===== config.mk =====
export PLATFORM = asap7
export DESIGN_NAME = mod_vec_add_sub_pipe
export DESIGN_NICKNAME = d
export VERILOG_FILES = /design/src/rtl/poly_arith_pkg.sv /design/src/rtl/mod_uni_add_sub.sv /design/src/rtl/mod_vec_add_sub_pipe.sv
export SDC_FILE = /design/constraint.sdc
export NUM_CORES = 1
export LEC_CHECK = 0
export ABC_AREA = 1
export BUFFER_PORTS_ARGS = -buffer_cell BUFx2_ASAP7_75t_R
export CAP_MARGIN = 20
export CORE_AREA = 1 1 24.7 24.9
export CORNER = TC
export CTS_CLUSTER_DIAMETER = 50
export DETAILED_ROUTE_END_ITERATION = 8
export DIE_AREA = 0 0 25.7 25.9
export PLACE_DENSITY = 0.65
export SYNTH_ARGS = -nofsm -noshare
export SYNTH_HDL_FRONTEND = slang
export SYNTH_SLANG_ARGS = --single-unit

===== constraint.sdc =====
# times in ps, capacitances in fF
create_clock -name clk_i -period 780 [get_ports clk_i]
set_input_delay 156 -clock clk_i [delete_from_list [all_inputs] [get_ports clk_i]]
set_output_delay 156 -clock clk_i [all_outputs]
set_load 1 [all_outputs]

===== src/rtl/poly_arith_pkg.sv =====
// Shared types and constants for arithmetic over Z_3329 (ML-KEM coefficient ring).
package poly_arith_pkg;

  localparam int unsigned Q      = 3329;
  localparam int unsigned CoeffW = 12;

  typedef logic [CoeffW-1:0] coeff_t;

  typedef enum logic [1:0] {
    OP_ADD      = 2'b00,
    OP_SUB      = 2'b01,
    OP_ACC_ADD  = 2'b10,
    OP_ACC_LOAD = 2'b11
  } add_sub_op_e;

  // Single conditional subtract; valid for s in [0, 2Q-1].
  function automatic coeff_t mod_reduce(input logic [CoeffW:0] s);
    logic [CoeffW:0] w_diff;
    w_diff = s - (CoeffW+1)'(Q);
    return (s >= (CoeffW+1)'(Q)) ? w_diff[CoeffW-1:0] : s[CoeffW-1:0];
  endfunction

endpackage


===== src/rtl/mod_uni_add_sub.sv =====
// Combinational (a +/- b) mod Q for one coefficient; operands assumed in [0, Q-1].
module mod_uni_add_sub
  import poly_arith_pkg::*;
(
  input  coeff_t a_i,
  input  coeff_t b_i,
  input  logic   is_sub_i,
  output coeff_t res_o
);

  logic [CoeffW:0] w_b_term;
  logic [CoeffW:0] w_sum;

  // Subtraction as a + (Q - b) keeps the sum non-negative and below 2Q.
  always_comb begin
    w_b_term = is_sub_i ? ((CoeffW+1)'(Q) - {1'b0, b_i}) : {1'b0, b_i};
    w_sum    = {1'b0, a_i} + w_b_term;
    res_o    = mod_reduce(w_sum);
  end

endmodule


===== src/rtl/mod_vec_add_sub_pipe.sv =====
// LANES-wide two-stage modular add/sub/accumulate pipeline over Z_3329 with valid/ready.
module mod_vec_add_sub_pipe
  import poly_arith_pkg::*;
#(
  parameter int unsigned LANES  = 4,
  parameter bit          ACC_EN = 1'b1
) (
  input  logic                  clk_i,
  input  logic                  rst_i,
  input  logic                  in_valid_i,
  output logic                  in_ready_o,
  input  logic [1:0]            op_i,
  input  logic [LANES*12-1:0]   op1_i,
  input  logic [LANES*12-1:0]   op2_i,
  output logic                  out_valid_o,
  input  logic                  out_ready_i,
  output logic [LANES*12-1:0]   result_o,
  output logic [1:0]            out_op_o
);

  logic                r_s1_valid;
  add_sub_op_e         r_s1_op;
  logic [LANES*12-1:0] r_s1_a;
  logic [LANES*12-1:0] r_s1_b;
  logic                r_s2_valid;
  logic [LANES*12-1:0] r_result;
  logic [1:0]          r_out_op;

  logic                w_s2_take;
  logic                w_in_fire;
  logic [LANES*12-1:0] w_lane_res;

  assign w_s2_take  = r_s1_valid & (~r_s2_valid | out_ready_i);
  assign in_ready_o = ~r_s1_valid | w_s2_take;
  assign w_in_fire  = in_valid_i & in_ready_o;

  always_ff @(posedge clk_i) begin
    if (rst_i) begin
      r_s1_valid <= 1'b0;
      r_s1_op    <= OP_ADD;
      r_s1_a     <= '0;
      r_s1_b     <= '0;
      r_s2_valid <= 1'b0;
      r_result   <= '0;
      r_out_op   <= 2'b00;
    end else begin
      if (w_in_fire) begin
        r_s1_valid <= 1'b1;
        r_s1_op    <= add_sub_op_e'(op_i);
        r_s1_a     <= op1_i;
        r_s1_b     <= op2_i;
      end else if (w_s2_take) begin
        r_s1_valid <= 1'b0;
      end

      if (w_s2_take) begin
        r_s2_valid <= 1'b1;
        r_result   <= w_lane_res;
        r_out_op   <= r_s1_op;
      end else if (out_ready_i) begin
        r_s2_valid <= 1'b0;
      end
    end
  end

  for (genvar l = 0; l < LANES; l++) begin : g_lane
    coeff_t w_a;
    coeff_t w_b;
    coeff_t w_acc;
    coeff_t w_u_op1;
    coeff_t w_u_op2;
    coeff_t w_u_res;
    logic   w_acc_op;

    assign w_a      = r_s1_a[12*l +: 12];
    assign w_b      = r_s1_b[12*l +: 12];
    assign w_acc_op = ACC_EN && (r_s1_op == OP_ACC_ADD);
    assign w_u_op1  = w_acc_op ? w_acc : w_a;
    assign w_u_op2  = w_acc_op ? w_a : w_b;

    mod_uni_add_sub u_add_sub (
      .a_i      (w_u_op1),
      .b_i      (w_u_op2),
      .is_sub_i (r_s1_op == OP_SUB),
      .res_o    (w_u_res)
    );

    assign w_lane_res[12*l +: 12] = (r_s1_op == OP_ACC_LOAD) ? w_a : w_u_res;

    if (ACC_EN) begin : g_acc
      coeff_t r_acc;

      // Commit only when the beat leaves S1 so a stalled beat is never counted twice.
      always_ff @(posedge clk_i) begin
        if (rst_i) begin
          r_acc <= '0;
        end else if (w_s2_take) begin
          if (r_s1_op == OP_ACC_ADD) begin
            r_acc <= w_u_res;
          end else if (r_s1_op == OP_ACC_LOAD) begin
            r_acc <= w_a;
          end
        end
      end

      assign w_acc = r_acc;
    end else begin : g_no_acc
      assign w_acc = '0;
    end
  end

  assign out_valid_o = r_s2_valid;
  assign result_o    = r_result;
  assign out_op_o    = r_out_op;

endmodule


==> flow_summary.html, run 1 <==
<table>
<tr><th>Metric</th><th>Value</th></tr>
<tr><th colspan="2">Place</th></tr>
<tr><td>Number of port buffers</td><td>153</td></tr>
<tr><td>Setup slack at placement</td><td>27.0 ps</td></tr>
<tr><td>Post-detailed-placement half-perimeter wirelength</td><td>3980 um</td></tr>
<tr><td>Final Wtd Congestion</td><td>0.566</td></tr>
<tr><th colspan="2">Floorplanning</th></tr>
<tr><td>Area of the core region</td><td>562 um^2</td></tr>
<tr><td>Width of the chip</td><td>25.7 um</td></tr>
<tr><td>Floorplan die area</td><td>666 um^2</td></tr>
<tr><td>Initial core utilization</td><td>44.4%</td></tr>
<tr><td>Number of top-level pins</td><td>154</td></tr>
<tr><td>Height of the die</td><td>25.9 um</td></tr>
<tr><td>FP Rows</td><td>88</td></tr>
<tr><th colspan="2">Drt</th></tr>
<tr><td>Average wire length per cell after detail routing</td><td>2.22 um</td></tr>
<tr><td>DR pass1 iterations</td><td>3</td></tr>
<tr><td>M3 WL post-DR</td><td>2750 um</td></tr>
<tr><td>Remaining design rule violation count</td><td>0</td></tr>
<tr><td>Total routed wirelength</td><td>5550 um</td></tr>
<tr><td>Vias per cell</td><td>7.34</td></tr>
<tr><td>Via count</td><td>18328</td></tr>
<tr><td>Routed wire length on M4</td><td>411 um</td></tr>
<tr><td>Final antenna-violating net count</td><td>0</td></tr>
<tr><td>M2 Routed Length</td><td>2280 um</td></tr>
<tr><td>Violation count after the first detailed-routing iteration</td><td>251</td></tr>
<tr><th colspan="2">GRT</th></tr>
<tr><td>Pin count of the biggest net entering global routing</td><td>103</td></tr>
<tr><td>Combined global-route utilization of all metal layers</td><td>10.3%</td></tr>
<tr><td>Via count of the first global-routing pass</td><td>17297</td></tr>
<tr><td>Total global routing overflow</td><td>0</td></tr>
<tr><td>Wire length of the first global-routing pass</td><td>8790 um</td></tr>
<tr><th colspan="2">Finish</th></tr>
<tr><td>Area growth from synthesis to layout</td><td>6.74%</td></tr>
<tr><td>Fill count</td><td>2986</td></tr>
<tr><td>Net count, final</td><td>2415</td></tr>
<tr><td>Multi-input logic area</td><td>165 um^2</td></tr>
<tr><td>FF/Latch Area</td><td>57.8 um^2</td></tr>
<tr><td>Antenna Diode Count</td><td>0</td></tr>
<tr><td>Fraction of final layout cells with drive strength greater than 1</td><td>28.0%</td></tr>
<tr><td>Core Util, Final</td><td>47.4%</td></tr>
<tr><th colspan="2">Power and ir drop</th></tr>
<tr><td>Pwr/cell area</td><td>4510 nW/um^2</td></tr>
<tr><td>Static Leakage</td><td>225 nW</td></tr>
<tr><td>Sum of internal, switching and leakage power</td><td>0.00120 W</td></tr>
<tr><td>Worst vdd rail ir drop</td><td>1620 uV</td></tr>
<tr><th colspan="2">Clock network</th></tr>
<tr><td>Clock Tree Root</td><td>BUFx8</td></tr>
<tr><td>TritonCTS clock tree</td><td>done</td></tr>
<tr><td>Level count of the clock H-tree</td><td>4</td></tr>
<tr><td>Register clock-pin slew on the reported worst setup and hold paths</td><td>16 ps</td></tr>
<tr><td>Clk sink count</td><td>198</td></tr>
<tr><td>Insertion delay of the later-clocked pin in the worst-skew pair</td><td>86 ps</td></tr>
<tr><td>Clock Tree Buf Depth</td><td>2</td></tr>
<tr><td>Number of buffers inserted for hold repair after clock tree synthesis</td><td>0</td></tr>
<tr><td>Total CTS buffers</td><td>17</td></tr>
<tr><th colspan="2">Logic synthesis</th></tr>
<tr><td>Top-area cell type share of the netlist area</td><td>23.1%</td></tr>
<tr><td>Number of register bits inferred by synthesis</td><td>198</td></tr>
<tr><td>Number of distinct library cell variants in the gate-level netlist after synthesis</td><td>37</td></tr>
<tr><td>Synthesized netlist net count</td><td>2344</td></tr>
<tr><td>Cell types with the largest area share after synthesis</td><td>DFFHQNx1 23%, NAND2x1 11%, AOI21x1 9.2%</td></tr>
<tr><td>Synth warn</td><td>1</td></tr>
<tr><td>Average cell area after synthesis</td><td>0.112 um^2</td></tr>
<tr><td>Instance count of the mapped netlist</td><td>2237</td></tr>
<tr><td>Cell area after synthesis</td><td>250 um^2</td></tr>
<tr><td>Yosys top cell by area</td><td>DFFHQNx1</td></tr>
<tr><td>Portion of the post-synthesis area used by sequential elements</td><td>23.1%</td></tr>
<tr><th colspan="2">Timing</th></tr>
<tr><td>Tcrit/Tclk final</td><td>94.7%</td></tr>
<tr><td>Least setup slack across all paths after layout</td><td>41.1 ps</td></tr>
<tr><td>Relative slew slack</td><td>25.7%</td></tr>
<tr><td>Max-slew violation count</td><td>0</td></tr>
<tr><td>Clock skew</td><td>8.84 ps</td></tr>
<tr><td>Top achievable clock speed</td><td>1350 MHz</td></tr>
<tr><td>Final-report setup violation count</td><td>0</td></tr>
<tr><td>Total negative slack</td><td>0 ps</td></tr>
<tr><td>Time the worst path needs with I/O delays and setup</td><td>739 ps</td></tr>
<tr><td>Number of hold violations in the final report</td><td>0</td></tr>
<tr><td>Unrepaired setup endpoints after global routing</td><td>false</td></tr>
<tr><td>Worst-Margin Slew</td><td>238 ps</td></tr>
<tr><th colspan="2">Setup path</th></tr>
<tr><td>Critical path startpoint category</td><td>register</td></tr>
<tr><td>Crit-path cells</td><td>BUFx3 &gt; NOR2x1 &gt; BUFx10 &gt; NAND2x1 &gt; NAND2x2 &gt; FAx1 &gt; INVx1 &gt; FAx1 &gt; INVx1 &gt; NAND2x1 &gt; AOI21x1 &gt; NAND2x2 &gt; NOR2x1 &gt; NAND2x2 &gt; NOR2x1 &gt; NOR2x1 &gt; OAI21x1 &gt; OAI21x1 &gt; NAND2x1 &gt; NAND2x1 &gt; OAI21x1 &gt; AOI21x1</td></tr>
<tr><td>End point of the critical path</td><td>result_o[25]$_SDFFE_PP0P_</td></tr>
<tr><td>Count of cells along the worst register-to-register path</td><td>22</td></tr>
<tr><td>Reg-to-Reg End</td><td>result_o[25]$_SDFFE_PP0P_</td></tr>
<tr><td>Critical Path RT</td><td>843 ps</td></tr>
<tr><td>Capturing element type of the critical path</td><td>register</td></tr>
<tr><td>CP Data Arrival Time</td><td>802 ps</td></tr>
<tr><td>Number of logic stages on the critical path including buffering</td><td>22</td></tr>
<tr><td>Crit Reg-Reg Startpoint</td><td>r_s1_op[1]$_SDFFE_PP0P_</td></tr>
<tr><td>Buffer and inverter count on the worst path</td><td>4</td></tr>
<tr><td>Reg2reg setup slack</td><td>41 ps</td></tr>
<tr><td>Maximum fanout encountered on the critical timing path</td><td>52</td></tr>
<tr><td>Maximum cell stage delay along the critical path</td><td>74 ps</td></tr>
<tr><td>Start point of the critical path</td><td>r_s1_op[1]$_SDFFE_PP0P_</td></tr>
<tr><td>Slowest cell on the critical path</td><td>DFFHQNx1</td></tr>
<tr><td>Critical setup path kind</td><td>register to register</td></tr>
<tr><td>Kind of cell adding the most delay to the critical path</td><td>simple AND/OR/NAND/NOR gates</td></tr>
<tr><th colspan="2">Hold path</th></tr>
<tr><td>Tightest Hold Check Type</td><td>register to register</td></tr>
<tr><th colspan="2">Status</th></tr>
<tr><td>Outcome</td><td>complete, no violations</td></tr>
<tr><th colspan="2">Job</th></tr>
<tr><td>Number of violations of the max-capacitance limit</td><td>0</td></tr>
</table>
-- how the worst min path moves through the flow --
stage                                                 startpoint                                      to  slack [ps]  cells after the start
after floorplan           g_lane[1].g_acc.r_acc[11]$_SDFFE_PP0P_  g_lane[1].g_acc.r_acc[11]$_SDFFE_PP0P_          64                      2
after global placement     g_lane[0].g_acc.r_acc[5]$_SDFFE_PP0P_   g_lane[0].g_acc.r_acc[5]$_SDFFE_PP0P_          65                      2
after detailed placement   g_lane[0].g_acc.r_acc[5]$_SDFFE_PP0P_   g_lane[0].g_acc.r_acc[5]$_SDFFE_PP0P_          66                      2
after CTS                  g_lane[0].g_acc.r_acc[5]$_SDFFE_PP0P_   g_lane[0].g_acc.r_acc[5]$_SDFFE_PP0P_          66                      2
after global routing       g_lane[3].g_acc.r_acc[8]$_SDFFE_PP0P_   g_lane[3].g_acc.r_acc[8]$_SDFFE_PP0P_          68                      2
final                      g_lane[0].g_acc.r_acc[4]$_SDFFE_PP0P_   g_lane[0].g_acc.r_acc[4]$_SDFFE_PP0P_          66                      2
-- cell families (layout without fill, tap and decap cells) --
group,count (synthesis),count (layout),share of synthesized area (%)
compound gates,685,685,30.4
simple gates,748,748,28.3
flops,198,198,23.1
fa+ha+maj,7,7,0.514
buf+inv,490,574,10.6
xor+xnor,109,109,7.03
-- final cells by class --
cell class | instances | share of cell area, %
multi-input cells | 1549 | 62.1
flip-flops and latches | 198 | 21.7
inverters | 368 | 6.18
repair buffers | 174 | 5.05
clock buffers | 19 | 2.32
well taps | 176 | 1.93
clock inverters | 13 | 0.777
-- where the power goes --
| part | internal [W] | switching [W] | total, W |
|---|---|---|---|
| registers | 0.000332 | 0.0000134 | 0.000345 |
| clock network | 0.000182 | 0.000146 | 0.000328 |
| logic | 0.000210 | 0.000318 | 0.000528 |
| total | 0.000725 | 0.000477 | 0.00120 |
-- flip-flops by register name, indices dropped and copies added (netlist names) --
signal              cells
g_lane.g_acc.r_acc     48
out_op_o                2
out_valid_o             1
r_s1_a                 48
r_s1_b                 48
r_s1_op                 2
r_s1_valid              1
result_o               48
-- cells in the final DEF, fill, tap and decap left out, types with 9 or more instances in the layout --
cell type,n
INVx3,10
NAND2x1,310
BUFx16f,16
AOI21x1,196
NOR2x2,11
AO21x1,81
NOR2x1,160
BUFx2,152
DFFHQNx1,197
OAI21x1,191
NAND3x1,39
NAND2x2,17
OA21x2,116
XNOR2x2,25
INVx1,355
OR3x1,103
BUFx3,16
OR2x2,9
XOR2x2,79
AND2x2,70
OA211x2,98
AND3x1,20
-- cells in the mapped netlist --
| library cell | number |
|---|---|
| INVx1 | 361 |
| NAND2x1 | 310 |
| DFFHQNx1 | 198 |
| AOI21x1 | 196 |
| OAI21x1 | 191 |
| NOR2x1 | 161 |
| OA21x2 | 116 |
| OR3x1 | 103 |
| OA211x2 | 98 |
| BUFx2 | 94 |
| AO21x1 | 81 |
| XOR2x2 | 79 |
| AND2x2 | 70 |
| NAND3x1 | 39 |
| XNOR2x2 | 25 |
| AND3x1 | 20 |
| NAND2x2 | 17 |
| BUFx3 | 15 |
| NOR2x2 | 10 |
| OR2x2 | 9 |
| BUFx6f | 5 |
| FAx1 | 5 |
| NOR3x1 | 5 |
| INVx2 | 4 |
| XOR2x1 | 4 |
| AOI22x1 | 3 |
| BUFx12f | 3 |
| BUFx4 | 2 |
| BUFx5 | 2 |
| INVx3 | 2 |
| MAJx2 | 2 |
| OR4x1 | 2 |
| BUFx4f | 1 |
| INVx8 | 1 |
| NAND3x2 | 1 |
| NOR3x2 | 1 |
| XNOR2x1 | 1 |
-- through the flow --
stage	std cells	cell area, um^2	hold WS, ps
2_1_floorplan	2237	250	64.1
3_3_place_gp	2465	258	65.4
3_5_place_dp	2465	258	65.7
4_1_cts	2497	266	66.1
5_1_grt	2497	267	68.3
6_report	2497	267	66.2
-- worst min-delay path, stage by stage, from the launching register on --
cell	delay (ps)
DFFHQNx1	51
AO21x1	21
AOI21x1	8
-- routing by layer --
| layer | GRT usage (%) | share of wire, % | vias to the layer above |
|---|---|---|---|
| M7 | 0 | 0 | - |
| M6 | 0 | 0 | 0 |
| M5 | 2.06 | 2.0 | 0 |
| M4 | 2.27 | 7.4 | 114 |
| M3 | 21.4 | 50 | 788 |
| M2 | 23.8 | 41 | 10111 |
| M1 | - | - | 7315 |
-- timing repair --
item,4_1_cts,5_1_grt
endpoints found under the setup margin,0,19
setup buffers,0,0
resized for setup,0,3
(Power assumes the default switching activity.)
==> run 2: changes to the inputs <==
--- a/config.mk
+++ b/config.mk
@@ -8,11 +8,11 @@
 export ABC_AREA = 1
 export BUFFER_PORTS_ARGS = -buffer_cell BUFx2_ASAP7_75t_R
 export CAP_MARGIN = 20
-export CORE_AREA = 1 1 24.7 24.9
+export CORE_AREA = 1.5 1.5 25.2 25.4
 export CORNER = TC
 export CTS_CLUSTER_DIAMETER = 50
 export DETAILED_ROUTE_END_ITERATION = 8
-export DIE_AREA = 0 0 25.7 25.9
+export DIE_AREA = 0 0 26.7 26.9
 export PLACE_DENSITY = 0.65
 export SYNTH_ARGS = -nofsm -noshare
 export SYNTH_HDL_FRONTEND = slang
==> constraint.sdc (replaced) <==
# times in ps, capacitances in fF
create_clock -name clk_i -period 820 [get_ports clk_i]
set_input_delay 164 -clock clk_i [delete_from_list [all_inputs] [get_ports clk_i]]
set_output_delay 164 -clock clk_i [all_outputs]
set_load 1 [all_outputs]
==> flow_summary.html, run 2 (same netlist as run 1, synthesis figures left out) <==
<table>
<tr><th>Metric</th><th>Value</th></tr>
<tr><th colspan="2">Clock network</th></tr>
<tr><td>Total CTS buffers</td><td>17 (unchanged)</td></tr>
<tr><td>TritonCTS clock tree</td><td>done</td></tr>
<tr><td>Register clock-pin slew on the reported worst setup and hold paths</td><td>15 ps (about the same)</td></tr>
<tr><td>Clk sink count</td><td>198 (unchanged)</td></tr>
<tr><td>Clock Tree Buf Depth</td><td>2 (unchanged)</td></tr>
<tr><td>Cells resized by post-CTS repair</td><td>0 (unchanged)</td></tr>
<tr><td>Clock Tree Root</td><td>BUFx8</td></tr>
<tr><td>Number of buffers inserted for hold repair after clock tree synthesis</td><td>0 (unchanged)</td></tr>
<tr><td>Insertion delay of the later-clocked pin in the worst-skew pair</td><td>87 ps (about the same)</td></tr>
<tr><td>Level count of the clock H-tree</td><td>4 (unchanged)</td></tr>
<tr><td>Number of post-CTS setup repair buffers</td><td>0 (unchanged)</td></tr>
<tr><th colspan="2">Drt</th></tr>
<tr><td>DR pass1 iterations</td><td>5 (+2)</td></tr>
<tr><td>Routed wire length on M4</td><td>430 um (+4.6%)</td></tr>
<tr><td>Average wire length per cell after detail routing</td><td>2.27 um (+2.2%)</td></tr>
<tr><td>Violation count after the first detailed-routing iteration</td><td>255 (+1.6%)</td></tr>
<tr><td>Final antenna-violating net count</td><td>0 (unchanged)</td></tr>
<tr><td>Top layer reached by signal wires</td><td>M5</td></tr>
<tr><td>Via count</td><td>18348 (+0.11%)</td></tr>
<tr><td>M2 Routed Length</td><td>2290 um (+0.22%)</td></tr>
<tr><td>Remaining design rule violation count</td><td>0 (unchanged)</td></tr>
<tr><td>Total routed wirelength</td><td>5690 um (+2.4%)</td></tr>
<tr><td>M3 WL post-DR</td><td>2820 um (+2.7%)</td></tr>
<tr><td>Vias per cell</td><td>7.33 (-0.13%)</td></tr>
<tr><th colspan="2">GRT</th></tr>
<tr><td>Via count of the first global-routing pass</td><td>17056 (-1.4%)</td></tr>
<tr><td>Pin count of the biggest net entering global routing</td><td>99 (-3.9%)</td></tr>
<tr><td>Wire length of the first global-routing pass</td><td>8850 um (+0.66%)</td></tr>
<tr><td>Combined global-route utilization of all metal layers</td><td>9.63% (-0.63 points)</td></tr>
<tr><td>Total global routing overflow</td><td>0 (unchanged)</td></tr>
<tr><th colspan="2">Place</th></tr>
<tr><td>Final Wtd Congestion</td><td>0.570 (+0.83%)</td></tr>
<tr><td>Post-detailed-placement half-perimeter wirelength</td><td>4150 um (+4.3%)</td></tr>
<tr><td>Number of port buffers</td><td>153 (unchanged)</td></tr>
<tr><td>Number of placed instances with taps included</td><td>2469 (+0.16%)</td></tr>
<tr><th colspan="2">Floorplanning</th></tr>
<tr><td>Number of top-level pins</td><td>154 (unchanged)</td></tr>
<tr><td>Height of the die</td><td>26.9 um (+3.9%)</td></tr>
<tr><td>Width of the chip</td><td>26.7 um (+3.9%)</td></tr>
<tr><td>Floorplan die area</td><td>718 um^2 (+7.9%)</td></tr>
<tr><td>Initial core utilization</td><td>44.4% (unchanged)</td></tr>
<tr><td>FP Rows</td><td>88 (unchanged)</td></tr>
<tr><td>Area of the core region</td><td>562 um^2 (unchanged)</td></tr>
<tr><th colspan="2">Timing</th></tr>
<tr><td>Relative slew slack</td><td>26.1% (+0.37 points)</td></tr>
<tr><td>Final-report setup violation count</td><td>0 (unchanged)</td></tr>
<tr><td>Unrepaired setup endpoints after global routing</td><td>false</td></tr>
<tr><td>Max-slew violation count</td><td>0 (unchanged)</td></tr>
<tr><td>Total negative slack</td><td>0 ps (unchanged)</td></tr>
<tr><td>Number of hold violations in the final report</td><td>0 (unchanged)</td></tr>
<tr><td>Top achievable clock speed</td><td>1340 MHz (-0.96%)</td></tr>
<tr><td>Time the worst path needs with I/O delays and setup</td><td>746 ps (+7.17 ps)</td></tr>
<tr><td>Tcrit/Tclk final</td><td>91.0% (-3.7 points)</td></tr>
<tr><td>Clock skew</td><td>9.83 ps (+0.988 ps)</td></tr>
<tr><td>Smallest hold slack</td><td>66.5 ps (+0.333 ps)</td></tr>
<tr><td>Worst-Margin Slew</td><td>236 ps (-1.20 ps)</td></tr>
<tr><th colspan="2">Finish</th></tr>
<tr><td>Layout Cells excl Fill</td><td>2503 (+0.24%)</td></tr>
<tr><td>Core Util, Final</td><td>47.8% (+0.32 points)</td></tr>
<tr><td>Net count, final</td><td>2421 (+0.25%)</td></tr>
<tr><td>Area growth from synthesis to layout</td><td>7.47%</td></tr>
<tr><td>Most common library cell in the layout ignoring fill and taps</td><td>INVx1</td></tr>
<tr><td>Commonest non-fill, non-tap cells in the layout</td><td>356 x INVx1, 310 x NAND2x1, 198 x DFFHQNx1</td></tr>
<tr><td>Antenna Diode Count</td><td>0 (unchanged)</td></tr>
<tr><td>Fraction of final layout cells with drive strength greater than 1</td><td>28.0% (+0.057 points)</td></tr>
<tr><th colspan="2">Hold path</th></tr>
<tr><td>Tightest Hold Check Type</td><td>register to register</td></tr>
<tr><th colspan="2">Setup path</th></tr>
<tr><td>Slowest cell on the critical path</td><td>DFFHQNx1</td></tr>
<tr><td>Critical setup path kind</td><td>register to register</td></tr>
<tr><td>Maximum fanout encountered on the critical timing path</td><td>22 (-58%)</td></tr>
<tr><td>Capturing element type of the critical path</td><td>register</td></tr>
<tr><td>Maximum cell stage delay along the critical path</td><td>100 ps (+26 ps)</td></tr>
<tr><td>Critical path startpoint category</td><td>register</td></tr>
<tr><td>CP Data Arrival Time</td><td>809 ps (+7 ps)</td></tr>
<tr><td>Crit-path cells</td><td>NOR2x1 &gt; INVx2 &gt; BUFx6f &gt; AOI21x1 &gt; AOI22x1 &gt; FAx1 &gt; INVx1 &gt; NAND2x1 &gt; AOI21x1 &gt; NAND2x2 &gt; NOR2x1 &gt; NAND2x2 &gt; NOR2x1 &gt; NOR2x1 &gt; OAI21x1 &gt; OAI21x1 &gt; OAI21x1 &gt; OAI21x1 &gt; OAI21x1 &gt; AOI21x1</td></tr>
<tr><td>Cell occurring most often along the worst timing path</td><td>OAI21x1</td></tr>
<tr><td>Critical Path RT</td><td>883 ps (+40 ps)</td></tr>
<tr><th colspan="2">Status</th></tr>
<tr><td>Outcome</td><td>complete, no violations</td></tr>
<tr><th colspan="2">Power and ir drop</th></tr>
<tr><td>Worst vdd rail ir drop</td><td>1650 uV (+2.3%)</td></tr>
<tr><td>Pwr/cell area</td><td>4290 nW/um^2 (-4.9%)</td></tr>
<tr><td>Static Leakage</td><td>227 nW (+1.2%)</td></tr>
<tr><th colspan="2">Job</th></tr>
<tr><td>Number of violations of the max-capacitance limit</td><td>0 (unchanged)</td></tr>
</table>
run 2: changes by cell type in the layout (fill, tap and decap cells not counted), sizes merged:
cell	change
CKINVDC	+3
BUF	+10
INV	-7
run 2: critical path, delay by kind of cell, from the launching register on:
family                   cells  cell delay, ps
AO/OA/AOI/OAI                9             234
adder cells (fa/ha/maj)      1              71
buffers and inverters        3             114
flip-flops                   1             100
AND/OR/NAND/NOR              7             194
run 2: layer usage:
| layer | vias up | track usage, % |
|---|---|---|
| M2 | 10124 | 22.5 |
| M5 | 0 | 2.35 |
| M4 | 123 | 2.26 |
| M1 | 7328 | - |
| M3 | 773 | 19.6 |
| M7 | - | 0 |
| M6 | 0 | 0 |
run 2: final cells by class:
class	instances	area, um^2
multi-input combinational	1549	165
tap	176	5.13
fill	2930	294
clock buffer	23	6.82
sequential	198	57.7
clock inverter	9	2.27
timing repair buffer	180	14.6
inverter	368	16.4
run 2: per-stage QoR:
stage	power [W]	setup slack, ps	instance area, um^2
after floorplan	0.000786	73.1	250
after global placement	0.000837	93.3	259
after global routing	0.00119	39.1	268
final	0.00115	73.9	268
after CTS	0.00116	69.5	268
after detailed placement	0.000842	81.9	259
run 2: path summary, 6_finish.rpt:
| check | depth (start not counted) | startpoint | end | slack [ps] |
|---|---|---|---|---|
| setup / recovery | 20 | r_s1_op[0]$_SDFFE_PP0P_ | result_o[33]$_SDFFE_PP0P_ | 74 |
| hold / removal | 2 | g_lane[3].g_acc.r_acc[4]$_SDFFE_PP0P_ | g_lane[3].g_acc.r_acc[4]$_SDFFE_PP0P_ | 67 |
| setup reg to reg | 20 | r_s1_op[0]$_SDFFE_PP0P_ | result_o[33]$_SDFFE_PP0P_ | 74 |
| hold reg to reg | 2 | g_lane[3].g_acc.r_acc[4]$_SDFFE_PP0P_ | g_lane[3].g_acc.r_acc[4]$_SDFFE_PP0P_ | 67 |
run 2: report_power, final:
part           internal (W)  total, W  switching (W)
clock              0.000185  0.000318       0.000133
combinational      0.000201  0.000504       0.000303
sequential         0.000316  0.000329      0.0000128
total              0.000702   0.00115       0.000449
==> run 3: changes to the inputs <==
--- a/config.mk
+++ b/config.mk
@@ -14,6 +14,7 @@
 export DETAILED_ROUTE_END_ITERATION = 8
 export DIE_AREA = 0 0 26.7 26.9
 export PLACE_DENSITY = 0.65
+export REMOVE_ABC_BUFFERS = 1
 export SYNTH_ARGS = -nofsm -noshare
 export SYNTH_HDL_FRONTEND = slang
 export SYNTH_SLANG_ARGS = --single-unit
==> flow_summary.html, run 3 (same netlist as run 1, synthesis figures left out) <==
<table>
<tr><th>Metric</th><th>Value</th></tr>
<tr><th colspan="2">Drt</th></tr>
<tr><td>Violation count after the first detailed-routing iteration</td><td>260 (+2.0%)</td></tr>
<tr><td>Vias per cell</td><td>7.25 (-1.1%)</td></tr>
<tr><td>Average wire length per cell after detail routing</td><td>2.26 um (-0.64%)</td></tr>
<tr><td>Routed wire length on M4</td><td>416 um (-3.3%)</td></tr>
<tr><td>M2 Routed Length</td><td>2280 um (-0.31%)</td></tr>
<tr><td>M3 WL post-DR</td><td>2780 um (-1.6%)</td></tr>
<tr><td>Total routed wirelength</td><td>5640 um (-0.76%)</td></tr>
<tr><td>Final antenna-violating net count</td><td>0 (unchanged)</td></tr>
<tr><td>Remaining design rule violation count</td><td>0 (unchanged)</td></tr>
<tr><td>DR pass1 iterations</td><td>4 (-1)</td></tr>
<tr><td>Via count</td><td>18120 (-1.2%)</td></tr>
<tr><th colspan="2">Timing</th></tr>
<tr><td>Max-slew violation count</td><td>0 (unchanged)</td></tr>
<tr><td>Smallest hold slack</td><td>66.0 ps (-0.552 ps)</td></tr>
<tr><td>Top achievable clock speed</td><td>1310 MHz (-2.1%)</td></tr>
<tr><td>Clock skew</td><td>12.0 ps (+2.18 ps)</td></tr>
<tr><td>Final-report setup violation count</td><td>0 (unchanged)</td></tr>
<tr><td>Unrepaired setup endpoints after global routing</td><td>false</td></tr>
<tr><td>Time the worst path needs with I/O delays and setup</td><td>762 ps (+15.6 ps)</td></tr>
<tr><td>Worst-Margin Slew</td><td>250 ps (+13.6 ps)</td></tr>
<tr><td>Relative slew slack</td><td>21.9% (-4.2 points)</td></tr>
<tr><td>Number of hold violations in the final report</td><td>0 (unchanged)</td></tr>
<tr><td>Tcrit/Tclk final</td><td>92.9% (+1.9 points)</td></tr>
<tr><th colspan="2">Floorplanning</th></tr>
<tr><td>Number of top-level pins</td><td>154 (unchanged)</td></tr>
<tr><td>Area of the core region</td><td>562 um^2 (unchanged)</td></tr>
<tr><td>Height of the die</td><td>26.9 um (unchanged)</td></tr>
<tr><td>Width of the chip</td><td>26.7 um (unchanged)</td></tr>
<tr><td>FP Rows</td><td>88 (unchanged)</td></tr>
<tr><td>Floorplan die area</td><td>718 um^2 (unchanged)</td></tr>
<tr><td>Initial core utilization</td><td>44.4% (unchanged)</td></tr>
<tr><th colspan="2">Power and ir drop</th></tr>
<tr><td>Static Leakage</td><td>224 nW (-1.4%)</td></tr>
<tr><td>Clock share of power</td><td>25.6% (-2.0 points)</td></tr>
<tr><td>Combinational share of power</td><td>45.0% (+1.2 points)</td></tr>
<tr><td>Share of total power in sequential cells</td><td>29.4% (+0.8 points)</td></tr>
<tr><td>Internal power summed over all cells</td><td>0.000673 W (-4.2%)</td></tr>
<tr><td>Sw power</td><td>0.000446 W (-0.77%)</td></tr>
<tr><td>Fraction of power spent switching nets</td><td>39.9% (+0.83 points)</td></tr>
<tr><td>Worst vdd rail ir drop</td><td>1320 uV (-20%)</td></tr>
<tr><td>Pwr/cell area</td><td>4200 nW/um^2 (-2.0%)</td></tr>
<tr><th colspan="2">GRT</th></tr>
<tr><td>Total global routing overflow</td><td>0 (unchanged)</td></tr>
<tr><td>Wire length of the first global-routing pass</td><td>8900 um (+0.57%)</td></tr>
<tr><td>Pin count of the biggest net entering global routing</td><td>103 (+4.0%)</td></tr>
<tr><td>Combined global-route utilization of all metal layers</td><td>9.62% (about the same)</td></tr>
<tr><td>Via count of the first global-routing pass</td><td>17279 (+1.3%)</td></tr>
<tr><th colspan="2">Setup path</th></tr>
<tr><td>Crit-path cells</td><td>NOR2x1 &gt; BUFx3 &gt; AO21x1 &gt; AO21x1 &gt; OAI21x1 &gt; NAND2x1 &gt; FAx1 &gt; INVx1 &gt; FAx1 &gt; INVx1 &gt; NAND2x1 &gt; AOI21x1 &gt; NAND2x2 &gt; NOR2x1 &gt; NAND2x2 &gt; NOR2x1 &gt; NOR2x1 &gt; OAI21x1 &gt; OAI21x1 &gt; OAI21x1 &gt; OAI21x1 &gt; OAI21x1 &gt; AOI21x1</td></tr>
<tr><td>Reg2reg setup slack</td><td>58 ps (-16 ps)</td></tr>
<tr><td>Buffer and inverter count on the worst path</td><td>3 (unchanged)</td></tr>
<tr><td>Count of cells along the worst register-to-register path</td><td>23 (+15%)</td></tr>
<tr><td>Crit Reg-Reg Startpoint</td><td>r_s1_op[0]$_SDFFE_PP0P_</td></tr>
<tr><td>Critical setup path kind</td><td>register to register</td></tr>
<tr><td>Capturing element type of the critical path</td><td>register</td></tr>
<tr><td>Cell occurring most often along the worst timing path</td><td>OAI21x1</td></tr>
<tr><td>Slowest cell on the critical path</td><td>DFFHQNx1</td></tr>
<tr><td>Maximum cell stage delay along the critical path</td><td>100 ps (about the same)</td></tr>
<tr><td>Critical Path RT</td><td>880 ps (-2 ps)</td></tr>
<tr><td>Reg-to-Reg End</td><td>result_o[33]$_SDFFE_PP0P_</td></tr>
<tr><td>Kind of cell adding the most delay to the critical path</td><td>compound AO/OA/AOI/OAI gates</td></tr>
<tr><td>CP Data Arrival Time</td><td>822 ps (+13 ps)</td></tr>
<tr><td>Maximum fanout encountered on the critical timing path</td><td>13 (-41%)</td></tr>
<tr><td>Critical path startpoint category</td><td>register</td></tr>
<tr><th colspan="2">Clock network</th></tr>
<tr><td>TritonCTS clock tree</td><td>done</td></tr>
<tr><td>Cells resized by post-CTS repair</td><td>0 (unchanged)</td></tr>
<tr><td>Insertion delay of the later-clocked pin in the worst-skew pair</td><td>88 ps (about the same)</td></tr>
<tr><td>Clock Tree Buf Depth</td><td>2 (unchanged)</td></tr>
<tr><td>Clock Tree Root</td><td>BUFx8</td></tr>
<tr><td>Number of buffers inserted for hold repair after clock tree synthesis</td><td>0 (unchanged)</td></tr>
<tr><td>Total CTS buffers</td><td>17 (unchanged)</td></tr>
<tr><td>Number of post-CTS setup repair buffers</td><td>0 (unchanged)</td></tr>
<tr><td>Level count of the clock H-tree</td><td>4 (unchanged)</td></tr>
<tr><td>Clk sink count</td><td>198 (unchanged)</td></tr>
<tr><td>Register clock-pin slew on the reported worst setup and hold paths</td><td>15 ps (about the same)</td></tr>
<tr><th colspan="2">Finish</th></tr>
<tr><td>Commonest non-fill, non-tap cells in the layout</td><td>355 x INVx1, 310 x NAND2x1, 198 x DFFHQNx1</td></tr>
<tr><td>Net count, final</td><td>2418 (-0.12%)</td></tr>
<tr><td>Most common library cell in the layout ignoring fill and taps</td><td>INVx1</td></tr>
<tr><td>Post-route standard cell area excluding fillers</td><td>266 um^2 (-0.81%)</td></tr>
<tr><td>Area growth from synthesis to layout</td><td>6.59%</td></tr>
<tr><td>Layout Cells excl Fill</td><td>2500 (-0.12%)</td></tr>
<tr><td>Antenna Diode Count</td><td>0 (unchanged)</td></tr>
<tr><td>Fraction of final layout cells with drive strength greater than 1</td><td>28.0% (-0.050 points)</td></tr>
<tr><th colspan="2">Hold path</th></tr>
<tr><td>Worst Min Path Start</td><td>g_lane[2].g_acc.r_acc[6]$_SDFFE_PP0P_</td></tr>
<tr><td>Hold path depth</td><td>2 (unchanged)</td></tr>
<tr><td>Tightest Hold Check Type</td><td>register to register</td></tr>
<tr><td>Worst-case hold path end point</td><td>g_lane[2].g_acc.r_acc[6]$_SDFFE_PP0P_</td></tr>
<tr><th colspan="2">Place</th></tr>
<tr><td>Post-detailed-placement half-perimeter wirelength</td><td>4020 um (-3.1%)</td></tr>
<tr><td>DP Area</td><td>258 um^2 (-0.16%)</td></tr>
<tr><td>Number of port buffers</td><td>153 (unchanged)</td></tr>
<tr><td>Number of placed instances with taps included</td><td>2467 (-0.081%)</td></tr>
<tr><td>Final Wtd Congestion</td><td>0.576 (+1.0%)</td></tr>
<tr><th colspan="2">Job</th></tr>
<tr><td>Number of violations of the max-capacitance limit</td><td>0 (unchanged)</td></tr>
<tr><th colspan="2">Status</th></tr>
<tr><td>Outcome</td><td>complete, no violations</td></tr>
</table>
-- run 3: worst max path at each step --
stage / from / to / slack (ps) / cells past startpoint
after floorplan: r_s1_op[1]$_SDFFE_PP0P_ / g_lane[2].g_acc.r_acc[9]$_SDFFE_PP0P_ / -270 / 22
after global placement: r_s1_op[0]$_SDFFE_PP0P_ / g_lane[2].g_acc.r_acc[9]$_SDFFE_PP0P_ / 82 / 23
after detailed placement: r_s1_op[0]$_SDFFE_PP0P_ / g_lane[2].g_acc.r_acc[9]$_SDFFE_PP0P_ / 70 / 23
after CTS: r_s1_op[0]$_SDFFE_PP0P_ / result_o[33]$_SDFFE_PP0P_ / 63 / 23
after global routing: r_s1_op[0]$_SDFFE_PP0P_ / result_o[25]$_SDFFE_PP0P_ / 20 / 23
final: r_s1_op[0]$_SDFFE_PP0P_ / result_o[33]$_SDFFE_PP0P_ / 58 / 23
-- run 3: power groups by stage --
stage	combinational [W]	sequential, W	clock (W)
finish	0.000504	0.000329	0.000287
global route	0.000531	0.000329	0.000299
CTS	0.000506	0.000329	0.000290
detailed placement	0.000505	0.000337	0
global placement	0.000500	0.000337	0
floorplan	0.000441	0.000336	0
-- run 3: per-stage QoR --
stage	setup WS [ps]	TNS [ps]	total power (W)	util (%)
2_1_floorplan	-270	-21617	0.000778	-
4_1_cts	62.6	0	0.00113	47.3
3_5_place_dp	70.2	0	0.000842	45.9
3_3_place_gp	81.5	0	0.000837	45.9
5_1_grt	20.1	0	0.00116	47.4
6_report	58.3	0	0.00112	47.4
-- run 3: final cells by class --
class                           count  area (um^2)
Clock buffer                       22         5.85
Fill cell                        3006          296
Tap cell                          176         5.13
Timing Repair Buffer              177         13.9
Inverter                          368         16.4
Multi-Input combinational cell   1549          165
Sequential cell                   198         57.7
Clock inverter                     10         1.68
-- run 3: worst reg2reg max path, stage delays in order (launching register included) --
cell and delay (ps):
DFFHQNx1 100, NOR2x1 43, BUFx3 46, AO21x1 31, AO21x1 26, OAI21x1 13, NAND2x1 17, FAx1 41
INVx1 24, FAx1 68, INVx1 19, NAND2x1 26, AOI21x1 25, NAND2x2 22, NOR2x1 24, NAND2x2 26
NOR2x1 18, NOR2x1 18, OAI21x1 13, OAI21x1 63, OAI21x1 30, OAI21x1 18, OAI21x1 15, AOI21x1 15
-- run 3: routing by layer --
| layer | share of wire (%) | GRT usage (%) | up-vias |
|---|---|---|---|
| M4 | 7.4 | 2.15 | 128 |
| M2 | 40 | 22.2 | 9920 |
| M7 | 0.23 | 0.555 | - |
| M5 | 2.6 | 2.00 | 2 |
| M6 | 0.16 | 0.417 | 2 |
| M3 | 49 | 19.7 | 748 |
| M1 | - | - | 7320 |
